$ cat src/rtl/hazard_scoreboard.sv
// Hazard control for a 5-stage pipeline: per-register shift scoreboard driving stall/flush and E forward selects.
// Optional forwarding path enabled by defining HAZARD_FORWARD_EN (requires WB_DIST==3).

module hazard_sb_entry #(
  parameter int WB_DIST = 3
) (
  input  logic               clk,
  input  logic               reset,
  input  logic               set,
  input  logic               set_ld,
  input  logic               kill,
  output logic [WB_DIST-1:1] pend,
  output logic [WB_DIST-1:1] ld
);
  logic [WB_DIST-1:1] pend_keep, ld_keep, pend_nxt, ld_nxt;

  // Wrong-path writer (top bit = in E) is dropped before the shift.
  always_comb begin
    pend_keep = pend;
    ld_keep   = ld;
    if (kill) begin
      pend_keep[WB_DIST-1] = 1'b0;
      ld_keep[WB_DIST-1]   = 1'b0;
    end
    pend_nxt              = pend_keep >> 1;
    ld_nxt                = ld_keep >> 1;
    pend_nxt[WB_DIST-1]   = set;
    ld_nxt[WB_DIST-1]     = set & set_ld;
  end

  always_ff @(posedge clk) begin
    if (reset) begin
      pend <= '0;
      ld   <= '0;
    end else begin
      pend <= pend_nxt;
      ld   <= ld_nxt;
    end
  end
endmodule

module hazard_scoreboard #(
  parameter int NREGS    = 32,
  parameter int REG_SIZE = 5,
  parameter int WB_DIST  = 3
) (
  input  logic                clk,
  input  logic                reset,
  input  logic                validD,
  input  logic [REG_SIZE-1:0] rs1D,
  input  logic [REG_SIZE-1:0] rs2D,
  input  logic                useRs1D,
  input  logic                useRs2D,
  input  logic [REG_SIZE-1:0] rdD,
  input  logic                regWriteD,
  input  logic                mem2regD,
  input  logic                PCSrcM,
  output logic                stallF,
  output logic                stallD,
  output logic                flushD,
  output logic                flushE,
  output logic [1:0]          forwardAE,
  output logic [1:0]          forwardBE,
  output logic                busy
);
  logic [NREGS-1:0][WB_DIST-1:1] pend, ld;
  logic haz1, haz2, stall_raw, issue;
  logic unused_ld;

  assign pend[0] = '0;
  assign ld[0]   = '0;

  for (genvar r = 1; r < NREGS; r++) begin : g_reg
    hazard_sb_entry #(.WB_DIST(WB_DIST)) u_entry (
      .clk    (clk),
      .reset  (reset),
      .set    (issue & regWriteD & (rdD == REG_SIZE'(r))),
      .set_ld (mem2regD),
      .kill   (PCSrcM),
      .pend   (pend[r]),
      .ld     (ld[r])
    );
  end

  assign haz1 = validD & useRs1D & (rs1D != '0);
  assign haz2 = validD & useRs2D & (rs2D != '0);

`ifdef HAZARD_FORWARD_EN
  if (WB_DIST != 3) begin : g_bad_dist
    $error("HAZARD_FORWARD_EN requires WB_DIST == 3");
  end

  logic [1:0] sel1, sel2;

  // Only a load sitting in E cannot be forwarded in time.
  assign stall_raw = (haz1 & pend[rs1D][2] & ld[rs1D][2]) |
                     (haz2 & pend[rs2D][2] & ld[rs2D][2]);

  // Youngest writer wins: E (bit 2) before M (bit 1).
  always_comb begin
    sel1 = 2'b00;
    sel2 = 2'b00;
    if (haz1) begin
      if (pend[rs1D][2])      sel1 = 2'b10;
      else if (pend[rs1D][1]) sel1 = 2'b01;
    end
    if (haz2) begin
      if (pend[rs2D][2])      sel2 = 2'b10;
      else if (pend[rs2D][1]) sel2 = 2'b01;
    end
  end

  always_ff @(posedge clk) begin
    if (reset || !issue) begin
      forwardAE <= 2'b00;
      forwardBE <= 2'b00;
    end else begin
      forwardAE <= sel1;
      forwardBE <= sel2;
    end
  end
`else
  // Interlock until the writer reaches the regfile write-through.
  assign stall_raw = (haz1 & (|pend[rs1D])) | (haz2 & (|pend[rs2D]));
  assign forwardAE = 2'b00;
  assign forwardBE = 2'b00;
`endif

  assign unused_ld = ^ld;

  // A taken branch overrides any stall; reset silences everything.
  assign issue  = validD & ~stall_raw & ~PCSrcM & ~reset;
  assign stallF = stall_raw & ~PCSrcM & ~reset;
  assign stallD = stall_raw & ~PCSrcM & ~reset;
  assign flushD = PCSrcM & ~reset;
  assign flushE = (PCSrcM | stall_raw) & ~reset;
  assign busy   = (|pend) & ~reset;
endmodule

$ cat config.mk
export PLATFORM = asap7
export DESIGN_NAME = hazard_scoreboard
export DESIGN_NICKNAME = d
export VERILOG_FILES = /design/src/rtl/hazard_scoreboard.sv
export SDC_FILE = /design/constraint.sdc
export NUM_CORES = 1
export LEC_CHECK = 0
export BUFFER_PORTS_ARGS = -buffer_cell BUFx2_ASAP7_75t_R
export CORE_AREA = 1.5 1.5 14.9 8.5
export CORNER = BC
export CTS_CLUSTER_SIZE = 25
export DETAILED_ROUTE_END_ITERATION = 6
export DIE_AREA = 0 0 16.4 10
export MAX_ROUTING_LAYER = M5
export PLACE_DENSITY = 0.67
export SKIP_CTS_REPAIR_TIMING = 1
export SLEW_MARGIN = 40
export SYNTH_ARGS = -nofsm -noshare
export SYNTH_HDL_FRONTEND = slang
export SYNTH_SLANG_ARGS = --single-unit
export TNS_END_PERCENT = 30
$ cat constraint.sdc
# times in ps, capacitances in fF
create_clock -name clk -period 262 [get_ports clk]
set_clock_uncertainty 20 [all_clocks]
set_input_delay 26.2 -clock clk [delete_from_list [all_inputs] [get_ports clk]]
set_output_delay 26.2 -clock clk [all_outputs]
set_load 1 [all_outputs]
$ cat asap7_excerpts/config.mk
# Some lines of asap7/config.mk
# The design's config.mk overrides what is set with ?=.
export DONT_USE_CELLS          = *x1p*_ASAP7* *xp*_ASAP7*
export DONT_USE_CELLS          += SDF* ICG*
export IO_PLACER_H             ?= M4
export IO_PLACER_V             ?= M5
export PLACE_DENSITY ?= 0.60
export MIN_ROUTING_LAYER       ?= M2
export MIN_CLK_ROUTING_LAYER   ?= M4
export MAX_ROUTING_LAYER       ?= M7
$ cat asap7_excerpts/tech.lef
# Some lines of asap7/lef/asap7_tech_1x_201209.lef
LAYER M1
  TYPE ROUTING ;
  DIRECTION VERTICAL ;
  PITCH 0.036 ;
  WIDTH 0.018 ;
END M1
LAYER M2
  TYPE ROUTING ;
  DIRECTION HORIZONTAL ;
  WIDTH 0.018 ;
  PITCH 0.045 0.036 ;
END M2
LAYER M3
  TYPE ROUTING ;
  DIRECTION VERTICAL ;
  PITCH 0.036 ;
  WIDTH 0.018 ;
END M3
LAYER M4
  TYPE ROUTING ;
  DIRECTION HORIZONTAL ;
  PITCH 0.048 ;
  WIDTH 0.024 ;
END M4
LAYER M5
  TYPE ROUTING ;
  DIRECTION VERTICAL ;
  PITCH 0.048 ;
  WIDTH 0.024 ;
END M5
LAYER M6
  TYPE ROUTING ;
  DIRECTION HORIZONTAL ;
  PITCH 0.064 ;
  WIDTH 0.032 ;
END M6
LAYER M7
  TYPE ROUTING ;
  DIRECTION VERTICAL ;
  PITCH 0.064 ;
  WIDTH 0.032 ;
  TYPE ROUTING ;
  DIRECTION VERTICAL ;
END M7
# Some lines of asap7/lef/asap7sc7p5t_28_R_1x_220121a.lef
SITE asap7sc7p5t
  CLASS CORE ;
  SIZE 0.054 BY 0.270 ;
END asap7sc7p5t
$ cat asap7_excerpts/setRC.tcl
# Some lines of asap7/setRC.tcl
# kohm/um and fF/um, for estimates until the routed wires are extracted.
set_layer_rc -layer M2 -resistance 4.62311E-02 -capacitance 1.84542E-01
set_layer_rc -layer M3 -resistance 3.63251E-02 -capacitance 1.53955E-01
set_layer_rc -layer M4 -resistance 2.03083E-02 -capacitance 1.89434E-01
set_layer_rc -layer M5 -resistance 1.93005E-02 -capacitance 1.71593E-01
set_layer_rc -layer M6 -resistance 1.18619E-02 -capacitance 1.76146E-01
set_layer_rc -layer M7 -resistance 1.25311E-02 -capacitance 1.47030E-01
set_wire_rc -signal -resistance 3.23151E-02 -capacitance 1.73323E-01
set_wire_rc -clock -resistance 5.13971E-02 -capacitance 1.44549E-01
$ cat asap7_excerpts/cells.lib
/* An excerpt, not the whole library; the values are those that the flow read. Cells: for some kinds
   of gate, the type with the most total area after synthesis (run 1). Some cells of the worst setup
   path after layout (run 1) are included. Some of that path's arcs have their delay table, in full.
   All files have the units and conditions of the first. Everything else is left out. */
/* asap7/lib/NLDM/asap7sc7p5t_AO_RVT_FF_nldm_211120.lib.gz */
library (asap7sc7p5t_AO_RVT_FF_nldm_211120) {
  delay_model : table_lookup;
  capacitive_load_unit (1,ff);
  leakage_power_unit : "1pW";
  time_unit : "1ps";
  voltage_unit : "1V";
  nom_temperature : 0;
  nom_voltage : 0.77;
  operating_conditions (PVT_0P77V_0C) {
    process : 1;
    temperature : 0;
    voltage : 0.77;
  }
  cell (AOI211x1_ASAP7_75t_R) {
    area : 0.17496;
    leakage_power () {
      value : 49.4074;
    }
    pin (Y) {
      direction : output;
      function : "(!A1 * !B * !C) + (!A2 * !B * !C)";
      max_capacitance : 46.08;
    }
    pin (A1) {
      direction : input;
      capacitance : 0.91577;
    }
    pin (A2) {
      direction : input;
      capacitance : 0.997;
    }
    pin (B) {
      direction : input;
      capacitance : 0.975073;
    }
    pin (C) {
      direction : input;
      capacitance : 1.05968;
    }
  }
}
/* asap7/lib/NLDM/asap7sc7p5t_INVBUF_RVT_FF_nldm_220122.lib.gz */
library (asap7sc7p5t_INVBUF_RVT_FF_nldm_211120) {
  lu_table_template (delay_template_7x7_x1) {
    variable_1 : input_net_transition;
    variable_2 : total_output_net_capacitance;
  }
  cell (BUFx3_ASAP7_75t_R) {
    area : 0.08748;
    pin (Y) {
      direction : output;
      function : "A";
      max_capacitance : 92.16;
      timing () {
        related_pin : "A";
        timing_sense : positive_unate;
        timing_type : combinational;
        cell_fall (delay_template_7x7_x1) {
          index_1 ("5, 10, 20, 40, 80, 160, 320");
          index_2 ("1.44, 2.88, 5.76, 11.52, 23.04, 46.08, 92.16");
          values ( \
            "12.1753, 13.7857, 16.5021, 21.2998, 30.376, 48.2728, 83.9723", \
            "13.7892, 15.4008, 18.1104, 22.91, 31.9999, 49.9048, 85.5989", \
            "16.8735, 18.4813, 21.196, 26.0084, 35.091, 52.977, 88.6855", \
            "21.4569, 23.1935, 26.0286, 30.9357, 40.0614, 57.9568, 93.6266", \
            "27.9178, 29.7985, 32.795, 37.8172, 47.0131, 64.9496, 100.498", \
            "36.7644, 38.8452, 42.1467, 47.4446, 56.6964, 74.5096, 110.114", \
            "49.6091, 51.953, 55.6697, 61.3955, 71.0156, 88.8578, 124.479" \
          );
        }
      }
    }
    pin (A) {
      direction : input;
      capacitance : 0.693513;
    }
  }
}
/* asap7/lib/NLDM/asap7sc7p5t_SIMPLE_RVT_FF_nldm_211120.lib.gz */
library (asap7sc7p5t_SIMPLE_RVT_FF_nldm_250407) {
  lu_table_template (delay_template_7x7) {
    variable_1 : input_net_transition;
    variable_2 : total_output_net_capacitance;
  }
  cell (AND3x1_ASAP7_75t_R) {
    area : 0.08748;
    cell_leakage_power : 64.4823;
    leakage_power () {
      value : 64.4823;
    }
    pin (Y) {
      direction : output;
      function : "(A * B * C)";
      max_capacitance : 46.08;
    }
    pin (A) {
      direction : input;
      capacitance : 0.653322;
    }
    pin (B) {
      direction : input;
      capacitance : 0.612447;
    }
    pin (C) {
      direction : input;
      capacitance : 0.645417;
    }
  }
  cell (NAND2x1_ASAP7_75t_R) {
    area : 0.08748;
    cell_leakage_power : 73.0228;
    leakage_power () {
      value : 73.0228;
    }
    pin (Y) {
      direction : output;
      function : "(!A) + (!B)";
      max_capacitance : 46.08;
    }
    pin (A) {
      direction : input;
      capacitance : 1.07898;
    }
    pin (B) {
      direction : input;
      capacitance : 1.08055;
    }
  }
  cell (NOR2x1_ASAP7_75t_R) {
    area : 0.08748;
    cell_leakage_power : 45.8729;
    leakage_power () {
      value : 45.8729;
    }
    pin (Y) {
      direction : output;
      function : "(!A * !B)";
      max_capacitance : 46.08;
      timing () {
        related_pin : "B";
        timing_sense : negative_unate;
        timing_type : combinational;
        cell_fall (delay_template_7x7) {
          index_1 ("5, 10, 20, 40, 80, 160, 320");
          index_2 ("0.72, 1.44, 2.88, 5.76, 11.52, 23.04, 46.08");
          values ( \
            "5.76459, 7.58798, 11.061, 17.8188, 31.1867, 57.8425, 111.108", \
            "7.09374, 9.07232, 12.5792, 19.3799, 32.7821, 59.4597, 112.744", \
            "8.81029, 11.4265, 15.6103, 22.5113, 35.9617, 62.696, 115.993", \
            "11.1162, 14.5169, 20.0074, 28.5541, 42.3803, 69.1332, 122.453", \
            "14.1667, 18.6409, 25.8586, 37.1815, 54.4579, 82.1005, 135.469", \
            "18.2503, 24.149, 33.5791, 48.4299, 71.3225, 106.142, 161.47", \
            "23.5388, 31.4111, 43.8414, 63.4648, 93.5587, 139.744, 209.659" \
          );
        }
      }
    }
    pin (A) {
      direction : input;
      capacitance : 1.08944;
    }
    pin (B) {
      direction : input;
      capacitance : 1.10419;
    }
  }
}
/* asap7/lib/NLDM/asap7sc7p5t_SEQ_RVT_FF_nldm_220123.lib */
library (asap7sc7p5t_SEQ_RVT_FF_nldm_220123) {
  cell (DFFHQNx1_ASAP7_75t_R) {
    area : 0.2916;
    leakage_power () {
      value : 150.698;
    }
    pin (QN) {
      direction : output;
      function : "IQN";
      max_capacitance : 46.08;
    }
    pin (CLK) {
      direction : input;
      capacitance : 0.52201;
    }
    pin (D) {
      direction : input;
      capacitance : 0.62135;
    }
    ff (IQN,IQNN) {
      clocked_on : "CLK";
      next_state : "!D";
    }
  }
}
; Word level (Yosys, flattened, before mapping)
; Index checks and enable logic that the tools add are counted.
[op_classes]
n_mux = 4
bitwise_logic = 51
n_lt_le_gt_ge = 2
eq_ne = 31
reduce_logical = 6
[op_table]
columns = cell, count
row1 = "5-bit equality test, second input constant", 16
row2 = 62-bit OR reduction, 1
row3 = 1-bit bitwise AND, 46
row4 = "5-bit by 4-bit equality test with 1-bit output, second input constant", 8
row5 = 2-bit binary-select mux with 5-bit select, 2
row6 = "5-bit by 3-bit equality test with 1-bit output, second input constant", 4
row7 = "5-bit by 6-bit < comparator with 1-bit output, second input constant", 2
row8 = "5-bit by 2-bit equality test with 1-bit output, second input constant", 2
row9 = 5-bit nonzero test, 2
row10 = 2-bit OR reduction, 3
row11 = "5-bit by 1-bit equality test with 1-bit output, second input constant", 1
row12 = 2-bit two-way mux, 2
row13 = 1-bit inverter, 3
row14 = 1-bit bitwise OR, 2
[word_totals]
ff_bits = 62
out_inout_bits = 9
wordCells = 156
inputBits = 23

; Logic depth before layout (Yosys ltp)
; Gate-level depths: netlist (run 1).
[logic_depth]
depth_word = 11
ltp_mapped = 11
depth_no_buf = 7

; Modules after synthesis
; Synthesis (run 1) repeated with hierarchy kept, for this count alone.
[unflattened]
hier_cells = 700
area_unflattened_um2 = 81.940
[by_module_without_submodules]
columns = mod, cells_each, area_each_um2, n_inst, seq_area_each_um2
row1 = hazard_sb_entry, 15, 1.881, 31, 1.166
row2 = hazard_scoreboard, 235, 23.634, 1, 0.000

; Least setup slack after synthesis (run 1)
; Ideal clock, no wire load.
[synth_timing]
path_type = input to output
from = in rs1D[0]
to = out stallF
arrival_time_ps = 216.2
path_slack_ps = -0.4
path_stages = 11
path_cell_list = BUFx3 BUFx6f INVx3 AND3x1 OR5x1 OA21x2 AO32x1 AOI22x1 BUFx3 NOR2x1 BUFx2
[synth_between]
elab_chain_cells = 7
[synth_rtl]
columns = element, line
row1 = from (decl), 50  ; input logic [REG_SIZE-1:0] rs1D,
row2 = 2-bit binary-select mux with 5-bit select, 124  ; assign stall_raw = (haz1 & (|pend[rs1D])) | (haz2 & (|pend[rs2D]));
row3 = 2-bit two-way mux (implied by the code), 124
row4 = 2-bit OR reduction, 124
row5 = 1-bit bitwise AND *, 124
row6 = 1-bit bitwise OR *, 124
row7 = 1-bit bitwise AND * (2 in series), --
row8 = to (decl), 58  ; output logic stallF,
; Mark *: on every way between the ends. The rest lies on a longest branch, timed or not. The select of a mux whose other input is x is not followed.

; Worst setup path in the final report (run 1)
[layout_timing]
from = reg g_reg[29].u_entry.pend[2] (netlist name)
to = out busy
[layout_between]
elab_chain_cells = 2
[layout_rtl]
columns = element, line
row1 = from (decl), 12  ; output logic [WB_DIST-1:1] pend,
row2 = from (signal assigned), 36  ; pend <= pend_nxt;
row3 = 62-bit OR reduction, 137  ; assign busy = (|pend) & ~reset;
row4 = 1-bit bitwise AND, 137
row5 = to (decl), 64  ; output logic busy
; No other way between the ends.

; Cells and area after synthesis (run 1), for the excerpt's cell types
[synth_cell_usage]
columns = cell_type, count, area_um2
row1 = DFFHQNx1, 62, 18.079
row2 = AND3x1, 52, 4.549
row3 = NOR2x1, 39, 3.412
row4 = NAND2x1, 19, 1.662
row5 = AOI211x1, 8, 1.400
row6 = BUFx3, 3, 0.262
row7 = other types (26), 136, 14.303
row8 = all cells, 319, 43.667

; Cell delays on the worst setup path of the routed design (run 1)
; With extracted wires. A load is pins plus wire; the timer also models wire resistance, so a delay can differ from the table's value at that load.
[layout_path_start]
path_type = register to output
launch_clk_at_ps = 46.3
[layout_path_arcs]
columns = cell_type, arc, edge_in_out, wire_delay_in_ps, input_slew_ps, fanout, load_fF, cell_delay_ps
row1 = DFFHQNx1, CLK->QN, rise->rise, 0.0, 16.7, 2, 3.64, 47.9
row2 = AND4x1, A->Y, rise->rise, 0.9, 31.2, 1, 0.85, 25.4
row3 = AND5x1, B->Y, rise->rise, 0.1, 11.4, 1, 1.00, 28.6
row4 = AND5x1, B->Y, rise->rise, 0.1, 13.8, 1, 1.14, 29.4
row5 = AND5x1, A->Y, rise->rise, 0.1, 14.4, 1, 1.07, 28.0
row6 = AND4x1, B->Y, rise->rise, 0.2, 14.3, 1, 2.11, 27.0
row7 = NOR2x1, B->Y, rise->fall, 0.6, 19.2, 1, 0.88, 9.2
row8 = BUFx3, A->Y, fall->fall, 0.1, 10.5, 1, 1.24, 13.7
[layout_path_end]
arrival_time_ps = 257.8
required_ps = 215.8
path_slack_ps = -42.0

==> flow_metrics.tcl, run 1 <==
set metrics [dict create \
    finalNetCount 430 \
    clk_path_buf_depth 2 \
    clkTransAtPathRegs_ps 17 \
    grt_pass1_wl_mm 1.55 \
    final_common_cell "DFFHQNx1" \
    cp-end-kind "primary output" \
    setup_slack_ps -42.0 \
    place.port_buffers 26 \
    worstSetupStartpointType "flop" \
    num_antenna_cells 0 \
    min_path_type "primary input to flop" \
    max_slew_margin 0.696 \
    drv_slew 0 \
    crit_slowest_cell "DFFHQNx1" \
    wl_mm 1.04 \
    cp.required_ps 216 \
    worstSkewPairLatency_ps 47 \
    synthAdderAreaFrac 0 \
    leakage_nw 36.8 \
    cp_max_fo 2 \
    viasPerCell 7.30 \
    drtAntennaViolNets 0 \
    syn_area_um2 43.7 \
    fin_crit_sh 1.16 \
    die_h_um 10 \
    synth_compound_area_frac 0.134 \
    synth_cell_types 32 \
    wl_m3_um 406 \
    cp_slowest_stage_delay_ps 48 \
    startpoint "g_reg[29].u_entry.pend[2]" \
    powerDensity_nw_per_um2 15900 \
    wl_m2_um 497 \
    rr_startpoint "g_reg[4].u_entry.pend[1]" \
    finalNonFillerCells 462 \
    synth-seq-area-share 0.414 \
    finalSetupViolCount 33 \
    crit_chain "AND4x1, AND5x1, AND5x1, AND5x1, AND4x1, NOR2x1, BUFx3" \
    cts_root_buf "BUFx4" \
    grt_usage 0.101 \
    dr_wl_m4_um 124 \
    mostFrequentLayoutCells "DFFHQNx1 (62), AND3x1 (52), BUFx3 (50), NOR2x1 (38), BUFx2 (34)" \
    outcome "finished, violations left" \
    grt_setup_unrepaired "yes" \
    dpl.hpwl_um 807 \
    placed_cells 426 \
    reg_top3 "g.u_entry.pend (62)" \
    core-area_um2 90.0 \
    report.final.hold_viol_count 0 \
    yosys_most_used_dff "DFFHQNx1" \
    htree_levels 3 \
    largest_reg_flops 62 \
    critPathKind "flop to primary output" \
    grt_max_degree 30 \
    synth.ff_latch_count 62 \
    die_w_um 16.4 \
    synth-xor-area-share 0 \
    synthCells 319 \
    grt-ovfl-total 0 \
    drtIter0Drc 88 \
    die_area_um2 164 \
    synthToLayoutAreaGrowth_pct 26.8 \
    grt_pass1_vias 2954 \
    synth_simple_gate_area_share 0.391 \
    peakVddDrop_mv 4.91 \
    rows 25 \
    fmax_mhz 3290 \
    fin_crit_ps 304 \
    io_pins 32 \
    final_layout_size_suffix_gt1_frac 0.342 \
    avgSynthCellArea_um2 0.137 \
    failed_checks "setup timing" \
    start_util 0.485 \
    wl_per_cell_um 2.26 \
    min-delay-start "reset" \
    clock_sinks 62 \
    synth_comb_area_leader "simple AND/OR/NAND/NOR gates" \
    drc 0 \
    numCtsBuffers 9 \
    dp_slack_ps -16.2 \
    firstDrtPassIters 4 \
    tightest_slew_ps 97.2 \
    ys_warn_count 1 \
    max_flop_register "g.u_entry.pend" \
    vias 3371 \
    cts_tree "done" \
    arrival_ps 258 \
    synthArstFlopShare 0 \
    drv_cap 0 \
    globalplace.congestion 0.650 \
    cpMostUsedCell "AND5x1" \
]
-- worst paths after layout --
kind	slack (ps)	cells after the start	end
min	2	4	g_reg[22].u_entry.pend[1]
max	-42	7	busy
max reg2reg	-31	12	g_reg[30].u_entry.pend[2]
min reg2reg	16	1	g_reg[22].u_entry.pend[1]
-- report_power, final --
group / internal, mW / leakage, nW / switching (mW)
logic: 0.0574 / 24.1 / 0.0569
clock network: 0.267 / 2.41 / 0.141
registers: 0.356 / 10.2 / 0.000395
total: 0.681 / 36.8 / 0.198
-- area by class of cell --
class / instances / area [µm²]
Tap cell: 50 / 1.46
Timing Repair Buffer: 97 / 8.94
Clock buffer: 15 / 2.57
Tie cell: 4 / 0.175
Sequential cell: 62 / 18.1
Fill cell: 473 / 34.7
Multi-Input combinational cell: 217 / 23.3
Inverter: 16 / 0.744
Clock inverter: 1 / 0.102
-- synthesized netlist by cell type, types with 2 or more instances --
master	count	share of area
BUFx6f	2	0.0067
AND2x2	7	0.014
AOI211x1	8	0.032
OR5x1	2	0.0053
AO21x1	10	0.020
OA21x2	3	0.0070
BUFx2	17	0.028
OR3x1	6	0.012
AO221x1	6	0.020
NAND2x1	19	0.038
OR2x2	2	0.0040
BUFx3	3	0.0060
AND3x1	52	0.10
OAI21x1	2	0.0053
OA211x2	5	0.013
AND5x2	5	0.033
NOR2x1	39	0.078
OR4x1	5	0.012
INVx1	15	0.015
DFFHQNx1	62	0.41
AND4x1	15	0.035
AOI21x1	9	0.024
AO32x1	2	0.0053
AND5x1	11	0.029
NAND3x1	5	0.018
-- cell families after synthesis --
| group | after synthesis |
|---|---|
| simple gates | 170 |
| flops | 62 |
| compound gates | 47 |
| buf+inv | 39 |
| other cells | 1 |
-- metrics by stage --
| stage | utilization | instance area, µm² | power, mW | TNS, ps | hold WS [ps] |
|---|---|---|---|---|---|
| global route | 0.615 | 55.4 | 0.894 | -753 | 0.0975 |
| finish | 0.615 | 55.4 | 0.879 | -643 | 1.81 |
| CTS | 0.586 | 52.7 | 0.860 | -174 | -17.4 |
| detailed placement | 0.556 | 50.1 | 0.464 | -413 | 15.6 |
| floorplan | - | 43.8 | 0.434 | 0 | 14.8 |
| global placement | 0.556 | 50.1 | 0.463 | -348 | 15.6 |
-- critical path: cells and delay by family, from the launching register on --
kind | cells | cell delay, ps
simple gates | 6 | 148
buf+inv | 1 | 14
flops | 1 | 48
-- per-layer routing --
metal  up-vias  global-route usage  share of wire
M1        1330                   -              -
M2        1812               0.211           0.48
M6           0                   -              0
M4          15              0.0384           0.12
M3         214               0.115           0.39
M7           -                   -              0
M5           0              0.0161          0.013
(Power assumes the default switching activity.)
==> run 2, diff against run 1 <==
--- a/config.mk
+++ b/config.mk
@@ -13,5 +13,5 @@
 export DIE_AREA = 0 0 16.4 10
 export MAX_ROUTING_LAYER = M5
-export PLACE_DENSITY = 0.67
+export PLACE_DENSITY = 0.7
 export SKIP_CTS_REPAIR_TIMING = 1
 export SLEW_MARGIN = 40
==> constraint.sdc (replaced) <==
# times in ps, capacitances in fF
create_clock -name clk -period 275 [get_ports clk]
set_clock_uncertainty 20 [all_clocks]
set_input_delay 13.75 -clock clk [delete_from_list [all_inputs] [get_ports clk]]
set_output_delay 13.75 -clock clk [all_outputs]
set_load 1 [all_outputs]
==> flow_metrics.tcl, run 2 (synthesis gave the netlist of run 1 again) <==
set metrics [dict create \
    outcome "finished, violations left" \
    failed_checks "setup timing" \
    drtAntennaViolNets 0 \
    wl_um 997 \
    fmax_mhz 3400 \
    drtIter0Drc 102 \
    grt_usage 0.0929 \
    firstDrtPassIters 4 \
    mostFrequentLayoutCells "DFFHQNx1 (57), AND3x1 (52), BUFx2 (43), BUFx3 (42), NOR2x1 (38)" \
    io_pins 32 \
    finalNetCount 419 \
    final_layout_size_suffix_gt1_frac 0.330 \
    wl_per_cell_um 2.22 \
    tightest_slew_ps 154 \
    place_area_um2 46.5 \
    die_w_um 16.4 \
    finalSetupViolCount 4 \
    grt-ovfl-total 0 \
    worstHoldEndpoint "g_reg[12].u_entry.pend[1]" \
    final.fill_count 465 \
    reg_top3 "g.u_entry.pend (62)" \
    grt_max_degree 33 \
    arrival_ps 260 \
    worstSkewPairLatency_ps 46 \
    cp_max_fo 8 \
    leakage_nw 34.2 \
    rrSetupSlack_ps 7 \
    whs_ps 4.61 \
    crit_chain "NAND2x1, AO21x1, AO221x1, AND5x1, AO32x1, AOI22x1, BUFx6f, NOR2x2, BUFx3" \
    cp-end-kind "primary output" \
    drv_cap 0 \
    place.port_buffers 26 \
    viasPerCell 7.40 \
    final_common_cell "DFFHQNx1" \
    wl_m3_um 377 \
    placed_cells 388 \
    drv_slew 0 \
    grt_pass1_vias 2632 \
    reg2reg_depth 10 \
    clkTransAtPathRegs_ps 15 \
    cp.required_ps 241 \
    r2r_end "g_reg[14].u_entry.pend[2]" \
    crit_slowest_cell "DFFHQNx2" \
    synthToLayoutAreaGrowth_pct 21.3 \
    design_area_um2 53.0 \
    cts_tree "done" \
    die_area_um2 164 \
    grt_pass1_wl_mm 1.42 \
    dr_wl_m4_um 126 \
    max_slew_margin 0.519 \
    report.final.hold_viol_count 0 \
    clock_sinks 62 \
    dp_slack_ps 11.0 \
    worstSetupStartpointType "flop" \
    drc 0 \
    min_path_type "primary input to flop" \
    min-delay-start "PCSrcM" \
    max_flop_register "g.u_entry.pend" \
    core-area_um2 90.0 \
    htree_levels 3 \
    rows 25 \
    fin_util 0.588 \
    cts_root_buf "BUFx4" \
    wl_m2_um 477 \
    fin_crit_sh 1.07 \
    rr_startpoint "g_reg[30].u_entry.pend[2]" \
    fin_crit_ps 294 \
    globalplace.congestion 0.634 \
    peakVddDrop_mv 3.22 \
    powerDensity_nw_per_um2 14700 \
    clk_path_buf_depth 2 \
    holdPathStages 3 \
    cp_slowest_stage_delay_ps 51 \
    largest_reg_flops 62 \
    critPathKind "flop to primary output" \
    die_h_um 10 \
    dpl.hpwl_um 726 \
    finalNonFillerCells 450 \
    start_util 0.485 \
    numCtsBuffers 9 \
    grt_setup_unrepaired "yes" \
    vias 3332 \
    setup_slack_ps -18.9 \
    num_antenna_cells 0 \
]
## run 2: cell types whose count changed in the layout (fill, tap and decap cells not counted), sizes merged
cell  previous run  this run
INV             17        16
BUF            112       101
## run 2: worst max-delay path by stage
stage,startpoint,endpoint,slack [ps],cells after the start
2_1_floorplan,g_reg[11].u_entry.pend[2],g_reg[12].u_entry.pend[2],24,8
3_3_place_gp,rs2D[0],stallF,11,11
3_5_place_dp,rs2D[0],stallF,11,11
4_1_cts,g_reg[30].u_entry.pend[2],stallF,-35,9
5_1_grt,g_reg[29].u_entry.pend[2],busy,-25,7
6_report,g_reg[3].u_entry.pend[2],stallF,-19,9
## run 2: layout make-up
class	instances	area [µm²]	area share
sequential	62	18.2	0.343
timing repair buffer	86	7.03	0.133
inverter	16	0.729	0.0138
tie	4	0.175	0.00330
multi-input combinational	217	23.1	0.436
clock buffer	15	2.33	0.0441
tap	50	1.46	0.0275
## run 2: metal layers
| layer | track usage | share of wire | vias to the layer above |
|---|---|---|---|
| M1 | - | - | 1307 |
| M4 | 0.0304 | 0.13 | 20 |
| M2 | 0.208 | 0.48 | 1771 |
| M3 | 0.0975 | 0.38 | 234 |
| M7 | - | 0 | - |
| M6 | - | 0 | 0 |
| M5 | 0.0169 | 0.016 | 0 |
## run 2: worst max-delay path: cells and delay by family (launching register included)
kind                   cells  cell delay (ps)
AOI/OAI and AO/OA          4               70
and+or+nand+nor            3               53
DFF                        1               51
buffers and inverters      2               35
## run 2: through the flow
step           TNS (ps)  power (mW)
2_1_floorplan         0       0.413
3_3_place_gp          0       0.429
3_5_place_dp          0       0.429
4_1_cts            -127       0.763
5_1_grt           -95.5       0.792
6_report          -72.5       0.777
## run 2: power breakdown
part	total [mW]	switching [mW]	internal [mW]	leakage, nW
clock	0.345	0.124	0.221	2.04
sequential	0.340	0.000449	0.340	10.5
combinational	0.0922	0.0501	0.0420	21.7
==> run 3, diff against run 2 <==
Settings changed: BUFFER_PORTS_ARGS -buffer_cell BUFx2_ASAP7_75t_R to default, DONT_BUFFER_PORTS from default to 1, PLACE_DENSITY 0.7 to 0.66.
==> flow_metrics.tcl, run 3 (synthesis gave the netlist of run 1 again) <==
set metrics [dict create \
    report.final.hold_viol_count 0 \
    io_pins 32 \
    drv_cap 0 \
    clock_sinks 62 \
    multi_input_area_um2 23.1 \
    max_slew_margin 0.530 \
    reg2reg_depth 9 \
    max_flop_register "g.u_entry.pend" \
    final.fill_count 445 \
    fmax_mhz 3570 \
    cp_max_fo 5 \
    fin_crit_sh 1.02 \
    die_h_um 10 \
    grt_usage 0.0939 \
    cp-end-kind "primary output" \
    holdPathStages 3 \
    largest_reg_flops 62 \
    wl_per_cell_um 2.35 \
    die_area_um2 164 \
    drtIter0Drc 97 \
    tightest_slew_ps 150 \
    leakage_nw 32.4 \
    design_area_um2 51.0 \
    failed_checks "setup timing" \
    rr_startpoint "g_reg[10].u_entry.pend[2]" \
    min_path_type "primary input to flop" \
    fin_setup_tns_ps -17.8 \
    peakVddDrop_mv 3.24 \
    finalNetCount 402 \
    r2r_end "g_reg[28].u_entry.pend[2]" \
    worstHoldEndpoint "g_reg[12].u_entry.pend[1]" \
    clkTransAtPathRegs_ps 16 \
    worstSkewPairLatency_ps 47 \
    reg_top3 "g.u_entry.pend (62)" \
    firstDrtPassIters 6 \
    numCtsBuffers 9 \
    globalplace.congestion 0.655 \
    clkPwrFrac 0.406 \
    start_util 0.485 \
    synthToLayoutAreaGrowth_pct 16.8 \
    setup_slack_ps -5.01 \
    grt_setup_unrepaired "yes" \
    clk_path_buf_depth 2 \
    outcome "finished, violations left" \
    vias 3307 \
    worstSetupStartpointType "flop" \
    wl_mm 1.02 \
    drv_slew 0 \
    place.port_buffers 0 \
    final_layout_size_suffix_gt1_frac 0.305 \
    swShare 0.249 \
    critPathKind "flop to primary output" \
    num_antenna_cells 0 \
    p_sw_mw 0.173 \
    htree_levels 3 \
    viasPerCell 7.62 \
    final_common_cell "DFFHQNx1" \
    cp.required_ps 241 \
    die_w_um 16.4 \
    grt_max_degree 33 \
    dp_slack_ps 11.7 \
    rows 25 \
    grt-ovfl-total 0 \
    grt_pass1_wl_mm 1.44 \
    comb_power_share 0.105 \
    arrival_ps 246 \
    drtAntennaViolNets 0 \
    dpl.hpwl_um 723 \
    mostFrequentLayoutCells "DFFHQNx1 (57), AND3x1 (52), BUFx2 (40), NOR2x1 (38), BUFx3 (28)" \
    regArea_um2 18.2 \
    finalSetupViolCount 4 \
    p_int_mw 0.522 \
    fin_crit_ps 280 \
    cts_tree "done" \
    startpoint "g_reg[3].u_entry.pend[2]" \
    grt_pass1_vias 2593 \
    powerDensity_nw_per_um2 13600 \
    seqPwrFrac 0.489 \
    core-area_um2 90.0 \
    cts_root_buf "BUFx4" \
    rrSetupSlack_ps 4 \
    drc 0 \
    place_area_um2 44.0 \
    min-delay-start "PCSrcM" \
]
-- run 3: cell count changes in the layout (fill, tap and decap cells not counted), sizes merged --
cell / previous run / this run
INV: 16 / 20
BUF: 101 / 81
-- run 3: power by group through the flow --
| stage | clock [mW] | sequential, mW | combinational, mW |
|---|---|---|---|
| detailed placement | 0 | 0.352 | 0.0517 |
| floorplan | 0 | 0.352 | 0.0611 |
| CTS | 0.284 | 0.340 | 0.0518 |
| finish | 0.282 | 0.340 | 0.0728 |
| global placement | 0 | 0.352 | 0.0514 |
| global route | 0.296 | 0.339 | 0.0753 |
-- run 3: worst max-delay path, stage by stage, from the launching register on --
cell and delay, ps:
DFFHQNx2 52, NAND2x2 15, AO21x1 16, AO221x1 18
AND5x1 30, AO32x1 21, AOI22x1 15, BUFx6f 20
AOI21x1 10
-- run 3: layout make-up --
class / count / share of cell area
clock buffers: 12 / 0.0303
inverters: 16 / 0.0143
multi-input cells: 217 / 0.452
clock inverters: 4 / 0.00629
tie cells: 4 / 0.00343
repair buffers: 69 / 0.109
well taps: 50 / 0.0286
flip-flops and latches: 62 / 0.356
-- run 3: stage by stage --
| stage | power (mW) | std cells | util | hold slack [ps] |
|---|---|---|---|---|
| 2_1_floorplan | 0.413 | 322 | - | 9.01 |
| 3_3_place_gp | 0.404 | 356 | 0.489 | -2.65 |
| 3_5_place_dp | 0.404 | 356 | 0.489 | -2.50 |
| 4_1_cts | 0.676 | 372 | 0.510 | -53.9 |
| 5_1_grt | 0.711 | 434 | 0.567 | 2.39 |
| 6_report | 0.695 | 434 | 0.567 | 2.67 |
-- run 3: worst max-delay path by stage --
stage                                     end  cells after the start
detailed placement  g_reg[29].u_entry.pend[2]                      8
CTS                                      busy                      6
finish                                 flushE                      8
floorplan           g_reg[12].u_entry.pend[2]                      8
global route                           flushE                      8
global placement    g_reg[28].u_entry.pend[2]                      8
-- run 3: metal layers --
metal  wire, µm  part of all wire  vias to the layer above  global-route usage
M4          136              0.13                       23              0.0464
M1            -                 -                     1274                   -
M3          364              0.36                      218              0.0924
M2          500              0.49                     1792               0.203
M6            0                 0                        0                   -
M5           19             0.019                        0              0.0179
M7            0                 0                        -                   -
